===== src/rtl/spi_slave_if_pkg.sv =====
// Shared types and constants for the SPI mode-0 slave protocol engine.
// Imported by the bus interface and by every module of the engine.
package spi_slave_if_pkg;

  localparam int unsigned DataWidth = 8;

  localparam logic [DataWidth-1:0] CmdWrDefault = 8'h02;
  localparam logic [DataWidth-1:0] CmdRdDefault = 8'h03;

  typedef enum logic [2:0] {
    StIdle   = 3'd0,
    StCmd    = 3'd1,
    StAddr   = 3'd2,
    StWdata  = 3'd3,
    StRdata  = 3'd4,
    StIgnore = 3'd5
  } state_e;

  // Register addresses wrap 8'hFF -> 8'h00.
  function automatic logic [DataWidth-1:0] addr_inc(input logic [DataWidth-1:0] addr);
    return addr + DataWidth'(1);
  endfunction

endpackage


===== src/rtl/spi_slave_if_if.sv =====
// SPI pad signals plus the register-bank port, bundled for the slave engine.
// The slave modport is the engine's view; master is the pads/bank side.
interface spi_slave_if_if;
  import spi_slave_if_pkg::*;

  logic                 spi_sclk;
  logic                 spi_cs_n;
  logic                 spi_mosi;
  logic                 spi_miso;
  logic                 spi_miso_oe;
  logic                 reg_wr_en;
  logic [DataWidth-1:0] reg_datin;
  logic [DataWidth-1:0] reg_addr;
  logic [DataWidth-1:0] reg_out;
  logic                 frame_active;

  modport slave (
    input  spi_sclk,
    input  spi_cs_n,
    input  spi_mosi,
    input  reg_out,
    output spi_miso,
    output spi_miso_oe,
    output reg_wr_en,
    output reg_datin,
    output reg_addr,
    output frame_active
  );

  modport master (
    output spi_sclk,
    output spi_cs_n,
    output spi_mosi,
    output reg_out,
    input  spi_miso,
    input  spi_miso_oe,
    input  reg_wr_en,
    input  reg_datin,
    input  reg_addr,
    input  frame_active
  );

endinterface


===== src/rtl/spi_sync_edge.sv =====
// Multi-flop synchroniser for an asynchronous pin, with rise/fall pulses
// on the synchronised level (one clk wide each).
module spi_sync_edge #(
  parameter int unsigned SYNC_STAGES = 2,
  parameter bit          RESET_VAL   = 1'b0
) (
  input  logic clk,
  input  logic rst_n,
  input  logic din,
  output logic level,
  output logic rise,
  output logic fall
);

  logic [SYNC_STAGES-1:0] sync_q;
  logic                   prev_q;

  always_ff @(posedge clk or negedge rst_n) begin
    if (!rst_n) begin
      sync_q <= {SYNC_STAGES{RESET_VAL}};
      prev_q <= RESET_VAL;
    end else begin
      sync_q <= {sync_q[SYNC_STAGES-2:0], din};
      prev_q <= sync_q[SYNC_STAGES-1];
    end
  end

  assign level = sync_q[SYNC_STAGES-1];
  assign rise  = level & ~prev_q;
  assign fall  = ~level & prev_q;

endmodule


===== src/rtl/spi_slave_if.sv =====
// SPI mode-0 slave: oversamples the SPI pins, decodes cmd/addr/data bytes,
// drives the register bank write port and serialises its read data on MISO.
module spi_slave_if
  import spi_slave_if_pkg::*;
#(
  parameter int unsigned          SYNC_STAGES = 2,
  parameter logic [DataWidth-1:0] CMD_WR      = CmdWrDefault,
  parameter logic [DataWidth-1:0] CMD_RD      = CmdRdDefault
) (
  input logic           clk,
  input logic           rst_n,
  spi_slave_if_if.slave bus
);

  logic sclk_rise;
  logic sclk_fall;
  logic unused_sclk_level;
  logic cs_level;
  logic cs_rise;
  logic cs_fall;
  logic mosi_s;

  spi_sync_edge #(
    .SYNC_STAGES(SYNC_STAGES),
    .RESET_VAL  (1'b0)
  ) u_sync_sclk (
    .clk  (clk),
    .rst_n(rst_n),
    .din  (bus.spi_sclk),
    .level(unused_sclk_level),
    .rise (sclk_rise),
    .fall (sclk_fall)
  );

  // cs_n resets as "asserted" so a cs_n already low at reset release never
  // looks like a falling edge; a fresh high-then-low is needed to start.
  spi_sync_edge #(
    .SYNC_STAGES(SYNC_STAGES),
    .RESET_VAL  (1'b0)
  ) u_sync_cs (
    .clk  (clk),
    .rst_n(rst_n),
    .din  (bus.spi_cs_n),
    .level(cs_level),
    .rise (cs_rise),
    .fall (cs_fall)
  );

  logic [SYNC_STAGES-1:0] mosi_sync_q;

  always_ff @(posedge clk or negedge rst_n) begin
    if (!rst_n) begin
      mosi_sync_q <= '0;
    end else begin
      mosi_sync_q <= {mosi_sync_q[SYNC_STAGES-2:0], bus.spi_mosi};
    end
  end

  assign mosi_s = mosi_sync_q[SYNC_STAGES-1];

  state_e               state_q, state_d;
  logic                 wr_flag_q, wr_flag_d;
  logic [2:0]           bit_cnt_q, bit_cnt_d;
  logic [DataWidth-2:0] rx_shift_q, rx_shift_d;
  logic [DataWidth-1:0] tx_shift_q, tx_shift_d;
  logic [DataWidth-1:0] addr_q, addr_d;
  logic [DataWidth-1:0] datin_q, datin_d;
  logic                 wr_en_q, wr_en_d;
  logic                 frame_q, frame_d;
  logic                 oe_q;

  logic                 in_frame;
  logic                 sample;
  logic                 shift;
  logic                 byte_done;
  logic [DataWidth-1:0] rx_byte;

  assign in_frame  = (state_q != StIdle) && !cs_level;
  assign sample    = sclk_rise && in_frame;
  assign shift     = sclk_fall && in_frame;
  assign byte_done = sample && (bit_cnt_q == 3'd7);
  assign rx_byte   = {rx_shift_q, mosi_s};

  always_comb begin
    state_d    = state_q;
    wr_flag_d  = wr_flag_q;
    bit_cnt_d  = bit_cnt_q;
    rx_shift_d = rx_shift_q;
    addr_d     = addr_q;
    datin_d    = datin_q;
    wr_en_d    = 1'b0;
    frame_d    = frame_q;

    // Address moves only once the write strobe has been seen by the bank.
    if (wr_en_q) begin
      addr_d = addr_inc(addr_q);
    end

    if (sample) begin
      rx_shift_d = rx_byte[DataWidth-2:0];
      bit_cnt_d  = bit_cnt_q + 3'd1;
    end

    if (cs_rise) begin
      state_d   = StIdle;
      frame_d   = 1'b0;
      bit_cnt_d = 3'd0;
    end else begin
      unique case (state_q)
        StIdle: begin
          if (cs_fall) begin
            state_d   = StCmd;
            bit_cnt_d = 3'd0;
            frame_d   = 1'b1;
          end
        end
        StCmd: begin
          if (byte_done) begin
            if (rx_byte == CMD_WR) begin
              state_d   = StAddr;
              wr_flag_d = 1'b1;
            end else if (rx_byte == CMD_RD) begin
              state_d   = StAddr;
              wr_flag_d = 1'b0;
            end else begin
              state_d = StIgnore;
            end
          end
        end
        StAddr: begin
          if (byte_done) begin
            addr_d  = rx_byte;
            state_d = wr_flag_q ? StWdata : StRdata;
          end
        end
        StWdata: begin
          if (byte_done) begin
            datin_d = rx_byte;
            wr_en_d = 1'b1;
          end
        end
        StRdata: begin
          // Bumped early so the registered bank data is ready by the next fall.
          if (byte_done) begin
            addr_d = addr_inc(addr_q);
          end
        end
        StIgnore: begin
        end
        default: begin
          state_d = StIdle;
        end
      endcase
    end
  end

  always_comb begin
    tx_shift_d = tx_shift_q;
    if (state_q != StRdata) begin
      tx_shift_d = '0;
    end else if (shift) begin
      tx_shift_d = (bit_cnt_q == 3'd0) ? bus.reg_out : {tx_shift_q[DataWidth-2:0], 1'b0};
    end
  end

  always_ff @(posedge clk or negedge rst_n) begin
    if (!rst_n) begin
      state_q    <= StIdle;
      wr_flag_q  <= 1'b0;
      bit_cnt_q  <= 3'd0;
      rx_shift_q <= '0;
      tx_shift_q <= '0;
      addr_q     <= '0;
      datin_q    <= '0;
      wr_en_q    <= 1'b0;
      frame_q    <= 1'b0;
      oe_q       <= 1'b0;
    end else begin
      state_q    <= state_d;
      wr_flag_q  <= wr_flag_d;
      bit_cnt_q  <= bit_cnt_d;
      rx_shift_q <= rx_shift_d;
      tx_shift_q <= tx_shift_d;
      addr_q     <= addr_d;
      datin_q    <= datin_d;
      wr_en_q    <= wr_en_d;
      frame_q    <= frame_d;
      oe_q       <= ~cs_level;
    end
  end

  assign bus.spi_miso     = tx_shift_q[DataWidth-1];
  assign bus.spi_miso_oe  = oe_q;
  assign bus.reg_wr_en    = wr_en_q;
  assign bus.reg_datin    = datin_q;
  assign bus.reg_addr     = addr_q;
  assign bus.frame_active = frame_q;

endmodule


===== src/flat_wrapper.sv =====
// flat-port wrapper written by rule: the top's interface ports become plain ports
module spi_slave_if_flat import spi_slave_if_pkg::*;
#(
  parameter int unsigned          SYNC_STAGES = 2,
  parameter logic [DataWidth-1:0] CMD_WR      = CmdWrDefault,
  parameter logic [DataWidth-1:0] CMD_RD      = CmdRdDefault
)
  (clk, rst_n, bus_spi_sclk, bus_spi_cs_n, bus_spi_mosi, bus_reg_out, bus_spi_miso, bus_spi_miso_oe, bus_reg_wr_en, bus_reg_datin, bus_reg_addr, bus_frame_active);
  spi_slave_if_if bus_i ();
  input logic clk;
  input logic rst_n;
  input wire logic [$bits(bus_i.spi_sclk)-1:0] bus_spi_sclk;
  input wire logic [$bits(bus_i.spi_cs_n)-1:0] bus_spi_cs_n;
  input wire logic [$bits(bus_i.spi_mosi)-1:0] bus_spi_mosi;
  input wire logic [$bits(bus_i.reg_out)-1:0] bus_reg_out;
  output wire logic [$bits(bus_i.spi_miso)-1:0] bus_spi_miso;
  output wire logic [$bits(bus_i.spi_miso_oe)-1:0] bus_spi_miso_oe;
  output wire logic [$bits(bus_i.reg_wr_en)-1:0] bus_reg_wr_en;
  output wire logic [$bits(bus_i.reg_datin)-1:0] bus_reg_datin;
  output wire logic [$bits(bus_i.reg_addr)-1:0] bus_reg_addr;
  output wire logic [$bits(bus_i.frame_active)-1:0] bus_frame_active;
  assign bus_i.spi_sclk = bus_spi_sclk;
  assign bus_i.spi_cs_n = bus_spi_cs_n;
  assign bus_i.spi_mosi = bus_spi_mosi;
  assign bus_i.reg_out = bus_reg_out;
  assign bus_spi_miso = bus_i.spi_miso;
  assign bus_spi_miso_oe = bus_i.spi_miso_oe;
  assign bus_reg_wr_en = bus_i.reg_wr_en;
  assign bus_reg_datin = bus_i.reg_datin;
  assign bus_reg_addr = bus_i.reg_addr;
  assign bus_frame_active = bus_i.frame_active;
  spi_slave_if #(.SYNC_STAGES(SYNC_STAGES), .CMD_WR(CMD_WR), .CMD_RD(CMD_RD)) u_core (.clk(clk), .rst_n(rst_n), .bus(bus_i));
endmodule

===== config.mk =====
export PLATFORM = asap7
export DESIGN_NAME = spi_slave_if_flat
export DESIGN_NICKNAME = d
export VERILOG_FILES = /design/src/rtl/spi_slave_if_pkg.sv /design/src/rtl/spi_slave_if_if.sv /design/src/rtl/spi_sync_edge.sv /design/src/rtl/spi_slave_if.sv /design/src/flat_wrapper.sv
export SDC_FILE = /design/constraint.sdc
export NUM_CORES = 1
export LEC_CHECK = 0
export BUFFER_PORTS_ARGS = -buffer_cell BUFx2_ASAP7_75t_R
export CAP_MARGIN = 20
export CELL_PAD_IN_SITES_DETAIL_PLACEMENT = 1
export CELL_PAD_IN_SITES_GLOBAL_PLACEMENT = 1
export CORE_MARGIN = 1
export CORE_UTILIZATION = 48
export CORNER = BC
export DETAILED_ROUTE_END_ITERATION = 10
export GPL_TIMING_DRIVEN = 0
export PLACE_DENSITY_LB_ADDON = 0.1
export SYNTH_ARGS = -nofsm -noshare
export SYNTH_HDL_FRONTEND = slang
export SYNTH_SLANG_ARGS = --single-unit

===== constraint.sdc =====
# times in ps, capacitances in fF
create_clock -name clk -period 215 [get_ports clk]
set_clock_uncertainty 10 [all_clocks]
set_input_delay 21.5 -clock clk [delete_from_list [all_inputs] [get_ports clk]]
set_output_delay 21.5 -clock clk [all_outputs]
set_load 10 [all_outputs]

==> summary.md, run 1 <==
| Metric | Value |
|---|---|
| RSZ-0062 raised after global routing | true |
| Total track usage | 0.0808 |
| Die width | 11.0 um |
| Final setup violation count | 0 |
| Slew HR | 0.484 |
| Critical path fanouts, max | 5 |
| Clock-pin transition on the worst setup and hold timing paths | 35 ps |
| Initial DRC Count | 58 |
| Overall routed net length | 781 um |
| Slew of the pin with the lowest slew margin | 165 ps |
| First-pass iteration count of the detailed router | 2 |
| Most frequent cells in the layout | 64 x BUFx2, 49 x DFFASRHQNx1, 49 x TIEHIx1 |
| Worst Setup SP | u_core.state_q[0] |
| Hold crit path type | input port to async pin |
| I/O pin count | 33 |
| Die area | 121 sq um |
| Pleak | 25.5 nW |
| H-tree depth | 2 |
| Synth Register Bits | 49 |
| Synth Warn # | 1 |
| Fin util | 0.615 |
| Slew Viols, Final | 0 |
| Final #Nets | 397 |
| Dpl hpwl | 547 um |
| Reg2Reg Launch Point | u_core.state_q[0] |
| First-pass GRT wire length | 1.28 mm |
| DP Worst Slack | -3.64 ps |
| Num CTS Buffers | 5 |
| GRT overflow | 0 |
| Clock Latency Late Sink | 42 ps |
| Ys async rst share | 1.00 |
| Critical path class | flip-flop to flip-flop |
| Final hold vios | 0 |
| Chip height | 11.0 um |
| Count of cell types in the netlist | 36 |
| Peak VDD IR | 4.62 mV |
| CTS max path bufs | 2 |
| Register area share after synthesis | 0.477 |
| Cell row count | 33 |
| Drt wl/cell | 1.73 um |
| Pin count of the biggest net entering global routing | 50 |
| Remaining antenna violation count | 0 |
| Worst Setup Slack, final | 2.00 ps |
| Min Tclk post-route | 213 ps |
| Share of cells above drive strength 1 | 0.374 |
| GPL Wtd Cong | 0.520 |
| Number of max-cap violations | 0 |
| Drc violations | 0 |
| Area Growth Syn to Fin | 26.2% |
| Vias in the first global route | 2692 |
| Power Density | 17500 nW/um^2 |
| Vias per cell | 6.16 |
| N_diodes | 0 |
| Synth Instances | 260 |
| Layout fillers | 600 |
| Worst path required time | 234 ps |
| Avg Inst Size Synth | 0.150 sq um |
| Arrival time at the worst endpoint | 232 ps |
| Fin crit share | 0.991 |
| Setup crit end kind | flip-flop |
| Clock Sink Count | 49 |
| Status | completed |
| Core ar. | 79.9 sq um |
| Vias | 2776 |
| Fmax | 4.69 GHz |
| CTS tree | built |
| CP startpoint kind | flip-flop |
| Leading cell type in the layout, fill and taps excluded | BUFx2 |
| Mapped Area | 38.9 sq um |
| Top_reg_cell synth | DFFASRHQNx1 |
| PortBufs | 32 |
| Initial Utilization | 0.488 |
| CTS root buffer | BUFx2 |
==> path summary, 6_finish.rpt <==
check / endpoint / slack (ps) / cells after the start
max in group asynchronous: u_core.bus.reg_addr[3] / 151 / 2
worst max-delay path: u_core.wr_flag_q / 2 / 5
worst min-delay path: u_core.tx_shift_q[3] / 0.7 / 2
worst min register to register: u_core.u_sync_cs.sync_q[1] / 22 / 1
min in group clk: u_core.tx_shift_q[4] / 7 / 5
worst max register to register: u_core.wr_flag_q / 2 / 5
==> state kept, by name, indices dropped and copies added (netlist names) <==
register / flops
u_core.bus.reg_addr: 8
u_core.bus.reg_datin: 8
u_core.tx_shift_q: 8
u_core.rx_shift_q: 7
u_core.bit_cnt_q: 3
u_core.state_q: 3
u_core.mosi_sync_q: 2
u_core.u_sync_cs.sync_q: 2
u_core.u_sync_sclk.sync_q: 2
u_core.bus.frame_active: 1
u_core.bus.reg_wr_en: 1
u_core.bus.spi_miso_oe: 1
u_core.u_sync_cs.prev_q: 1
u_core.u_sync_sclk.prev_q: 1
u_core.wr_flag_q: 1
==> layer usage <==
layer	part of all wire	wire (um)	track usage	vias up
M1	-	-	-	1081
M6	0	0	0	0
M3	0.52	410	0.174	103
M2	0.38	300	0.179	1569
M4	0.063	49	0.0188	23
M7	0	0	0	-
M5	0.027	21	0.0199	0
==> cell usage after synthesis (2+ instances only) <==
master	n	area share
DFFASRHQNx1	49	0.48
INVx1	42	0.047
NAND2x1	30	0.067
OA21x2	19	0.050
AO32x1	14	0.042
AO21x1	11	0.025
OA211x2	10	0.030
OR3x1	10	0.022
BUFx2	9	0.017
AND3x1	8	0.018
AOI211x1	7	0.031
AND2x2	5	0.011
BUFx6f	5	0.019
NOR2x1	5	0.011
XNOR2x2	4	0.016
OR2x2	3	0.0067
OR4x1	3	0.0079
OR5x1	3	0.0090
AO221x1	2	0.0075
INVx2	2	0.0030
OAI21x1	2	0.0060
OAI22x1	2	0.0075
XNOR2x1	2	0.0090
==> per-stage QoR <==
stage / power, mW / setup TNS [ps] / area (sq um) / hold slack (ps) / std cells
2_1_floorplan: 0.598 / 0 / 41.0 / -5.40 / 308
6_report: 0.858 / 0 / 49.1 / 0.701 / 451
3_5_place_dp: 0.648 / -28.9 / 45.3 / 12.6 / 406
5_1_grt: 0.889 / -2.31 / 49.1 / 3.64 / 451
4_1_cts: 0.834 / 0 / 48.1 / 6.42 / 441
3_3_place_gp: 0.643 / -14.6 / 45.3 / 12.6 / 406
==> layout make-up <==
| type | count | area (sq um) | share of cell area |
|---|---|---|---|
| buffer | 15 | 1.66 | 0.0338 |
| multi-input combinational | 150 | 16.8 | 0.341 |
| inverter | 44 | 1.97 | 0.0401 |
| clock buffer | 6 | 0.539 | 0.0110 |
| timing repair buffer | 70 | 5.41 | 0.110 |
| clock inverter | 2 | 0.160 | 0.00326 |
| sequential | 49 | 18.6 | 0.378 |
| tap | 66 | 1.92 | 0.0392 |
| tie | 49 | 2.14 | 0.0436 |
==> kinds of logic after synthesis <==
logic type | count (synthesis) | share of synthesized area
AOI/OAI and AO/OA | 71 | 0.215
xor gates and xnor gates | 7 | 0.0296
buffers and inverters | 60 | 0.0947
DFF | 49 | 0.477
other | 1 | 0.00112
and+or+nand+nor | 72 | 0.183
==> where the power goes <==
part / internal, mW / switching (mW) / total (mW)
Sequential: 0.293 / 0.0451 / 0.338
Clock: 0.0589 / 0.113 / 0.172
Combinational: 0.161 / 0.186 / 0.348
Total: 0.513 / 0.344 / 0.858
==> critical path, stage by stage, from the launching register on <==
cell	delay (ps)
DFFASRHQNx1	64
AND3x4	29
OR5x1	38
OR4x1	30
NAND2x1	10
OA21x2	17
==> timing repair <==
| action | in CTS | in global routing |
|---|---|---|
| hold buffers | 21 | 0 |
| pin swaps | 3 | 8 |
| setup buffers | 6 | 11 |
| resized for setup | 2 | 7 |
| hold endpoints to repair | 36 | 0 |
| endpoints found under the setup margin | 12 | 23 |
No activity file was read; power rests on OpenSTA's default activity.
==> run 2: changes to the inputs <==
--- a/config.mk
+++ b/config.mk
@@ -17,4 +17,6 @@
 export PLACE_DENSITY_LB_ADDON = 0.1
 export SYNTH_ARGS = -nofsm -noshare
 export SYNTH_HDL_FRONTEND = slang
+export SYNTH_HIERARCHICAL = 1
+export SYNTH_MINIMUM_KEEP_SIZE = 0
 export SYNTH_SLANG_ARGS = --single-unit
==> summary.md, run 2 <==
| Metric | Value |
|---|---|
| CTS root buffer | BUFx2 |
| M4 wire len | 59 um (+20%) |
| Reg2Reg Launch Point | u_core/u_sync_sclk/sync_q[1] |
| Final setup violation count | 3 (+3) |
| CTS tree | built |
| CTS max path bufs | 2 (unchanged) |
| Worst path required time | 235 ps (about the same) |
| Slew Viols, Final | 0 (unchanged) |
| Die area | 129 sq um (+6.8%) |
| FF-to-FF End | u_core/bus.reg_addr[7] |
| Worst Setup Slack, final | -3.21 ps (-5.21 ps) |
| Commonest cells post-synth | 49 x DFFASRHQNx1, 30 x INVx1, 30 x NAND2x1 |
| Core ar. | 85.8 sq um (+7.4%) |
| Total track usage | 0.0853 (+0.00450) |
| Area Growth Syn to Fin | 25.9% |
| Count of cell types in the netlist | 41 (+14%) |
| Clock Sink Count | 49 (unchanged) |
| I/O pin count | 33 (unchanged) |
| Critical path class | flip-flop to flip-flop |
| Pleak | 31.0 nW (+22%) |
| Mapped Area | 42.2 sq um (+8.4%) |
| Pin count of the biggest net entering global routing | 50 (unchanged) |
| Most used cell, CP | BUFx6f |
| Final #Nets | 432 (+8.8%) |
| Slew of the pin with the lowest slew margin | 161 ps (-3.98 ps) |
| FF-to-FF path depth | 9 (+4) |
| M2 wire length | 339 um (+13%) |
| Failing checks | negative setup slack |
| Setup crit end kind | flip-flop |
| Slew HR | 0.496 (+0.0124) |
| Ys async rst share | 1.00 (unchanged) |
| Most numerous cell in the Yosys netlist | DFFASRHQNx1 |
| GRT overflow | 0 (unchanged) |
| Worst path slowest cell | DFFASRHQNx1 |
| Chip height | 11.4 um (+3.4%) |
| RSZ-0062 raised after global routing | true |
| Avg Inst Size Synth | 0.144 sq um (-4.1%) |
| Drc violations | 0 (unchanged) |
| Top_reg_cell synth | DFFASRHQNx1 |
| Peak VDD IR | 4.94 mV (+7.1%) |
| Die width | 11.4 um (+3.4%) |
| Drt wl/cell | 1.76 um (+1.5%) |
| GPL Wtd Cong | 0.520 (about the same) |
| Initial DRC Count | 55 (-5.2%) |
| Clock Latency Late Sink | 43 ps (about the same) |
| Cell row count | 34 (+3.0%) |
| Crit-path cells | INVx4 -> AND2x4 -> INVx3 -> OR5x1 -> BUFx6f -> BUFx6f -> NOR2x1 -> AO21x1 -> AO222x2 |
| Most frequent cells in the layout | 65 x BUFx2, 49 x DFFASRHQNx1, 49 x TIEHIx1 |
| Power Total | 0.938 mW (+9.3%) |
| Synth Warn # | 35 (+34) |
| Synth Register Bits | 49 (unchanged) |
| CP peak stage delay | 53 ps (-11 ps) |
| Register area share after synthesis | 0.440 (-0.0369) |
| Share of cells above drive strength 1 | 0.381 (+0.00693) |
| R2R Setup Slk | -3 ps (-5 ps) |
| Worst path bufs/invs | 4 (+4) |
| PortBufs | 32 (unchanged) |
| N_diodes | 0 (unchanged) |
| Hold crit path type | input port to async pin |
| Fmax | 4.58 GHz (-2.4%) |
| Top post-synthesis cells by area | DFFASRHQNx1 44%, NAND2x1 6.2%, NOR2x1 4.8% |
| Synth Instances | 294 (+13%) |
| Power Density | 17600 nW/um^2 (+1.1%) |
| Yosys top cell by area | DFFASRHQNx1 |
| Vias | 3043 (+9.6%) |
| Min Tclk post-route | 218 ps (+5.21 ps) |
| Overall routed net length | 858 um (+9.9%) |
| Leading cell type in the layout, fill and taps excluded | BUFx2 |
| CP startpoint kind | flip-flop |
| Dpl hpwl | 580 um (+6.1%) |
| Vias in the first global route | 2982 (+11%) |
| Status | complete, but fails checks |
| First-pass GRT wire length | 1.40 mm (+10%) |
| First-pass iteration count of the detailed router | 4 (+2) |
| Number of max-cap violations | 0 (unchanged) |
| Initial Utilization | 0.492 (+0.00459) |
| Arrival time at the worst endpoint | 238 ps (+6 ps) |
| Clock-pin transition on the worst setup and hold timing paths | 35 ps (about the same) |
| Top cell type's share of synthesized area | 0.440 (-0.0369) |
| H-tree depth | 2 (unchanged) |
| Critical path fanouts, max | 6 (+1) |
| Dpl cell area | 48.7 sq um (+7.4%) |
| Num CTS Buffers | 5 (unchanged) |
| Post-route cell area | 53.1 sq um (+8.1%) |
| Fin crit share | 1.01 (+0.0242) |
| Remaining antenna violation count | 0 (unchanged) |
| Largest delay contributor family on the critical path | simple AND/OR/NAND/NOR gates |
| Final hold vios | 0 (unchanged) |
| Vias per cell | 6.24 (+1.3%) |
| WL M3 | 437 um (+6.6%) |
run 2: layout make-up:
cell class              count  area (sq um)
plain buffers              17          2.19
clock buffers               7         0.714
clock inverters             1         0.102
fillers                   654          32.6
inverters                  32          1.57
multi-input cells         192          20.1
flip-flops and latches     49          18.6
well taps                  68          1.98
tie cells                  49          2.14
repair buffers             73          5.77
run 2: how the worst max path moves through the flow:
stage / start / to / slack (ps) / depth (start not counted)
floorplan: u_core/u_sync_cs/sync_q[1] / u_core/bus.reg_datin[0] / -2 / 9
global placement: u_core/u_sync_cs/sync_q[1] / u_core/bus.reg_datin[0] / -13 / 9
detailed placement: u_core/u_sync_cs/sync_q[1] / u_core/bus.reg_datin[0] / -13 / 9
CTS: u_core/u_sync_sclk/sync_q[1] / u_core/bus.reg_addr[2] / -0.6 / 9
global route: u_core/u_sync_sclk/sync_q[1] / u_core/bus.reg_addr[7] / -9 / 9
finish: u_core/u_sync_sclk/sync_q[1] / u_core/bus.reg_addr[7] / -3 / 9
run 2: layer usage:
| layer | track usage | up-vias | part of all wire |
|---|---|---|---|
| M6 | 0 | 0 | 0 |
| M3 | 0.175 | 126 | 0.51 |
| M7 | 0 | - | 0 |
| M2 | 0.200 | 1707 | 0.40 |
| M5 | 0.0235 | 0 | 0.024 |
| M4 | 0.0172 | 23 | 0.069 |
| M1 | - | 1187 | - |
run 2: through the flow:
stage	instances	TNS (ps)	utilization	setup WS, ps	hold WS (ps)
after floorplan	340	-15.6	-	-1.96	-5.40
after global routing	488	-37.0	0.620	-8.92	7.49
final	488	-9.19	0.620	-3.21	7.12
after CTS	482	-0.645	0.610	-0.645	0.331
after global placement	440	-105	0.567	-13.4	12.6
after detailed placement	440	-102	0.567	-13.0	12.8
run 2: cell families after synthesis:
kind of cell / Yosys count / synth area share
and+or+nand+nor: 118 / 0.269
xor gates and xnor gates: 8 / 0.0314
DFF: 49 / 0.440
buffers and inverters: 50 / 0.0839
AOI/OAI and AO/OA: 66 / 0.172
other: 3 / 0.00311
run 2: repair_timing:
item                       in CTS  in global routing
setup endpoints to repair      12                 15
hold endpoints to repair       17                  1
pin swaps                       1                  4
hold buffers                   21                  1
setup buffers                  14                  5
gates resized for setup         1                  7
run 2: power breakdown:
part           internal, mW  total (mW)  switching (mW)
clock network        0.0782       0.194           0.116
registers             0.295       0.351          0.0558
logic                 0.166       0.392           0.226
total                 0.540       0.938           0.398
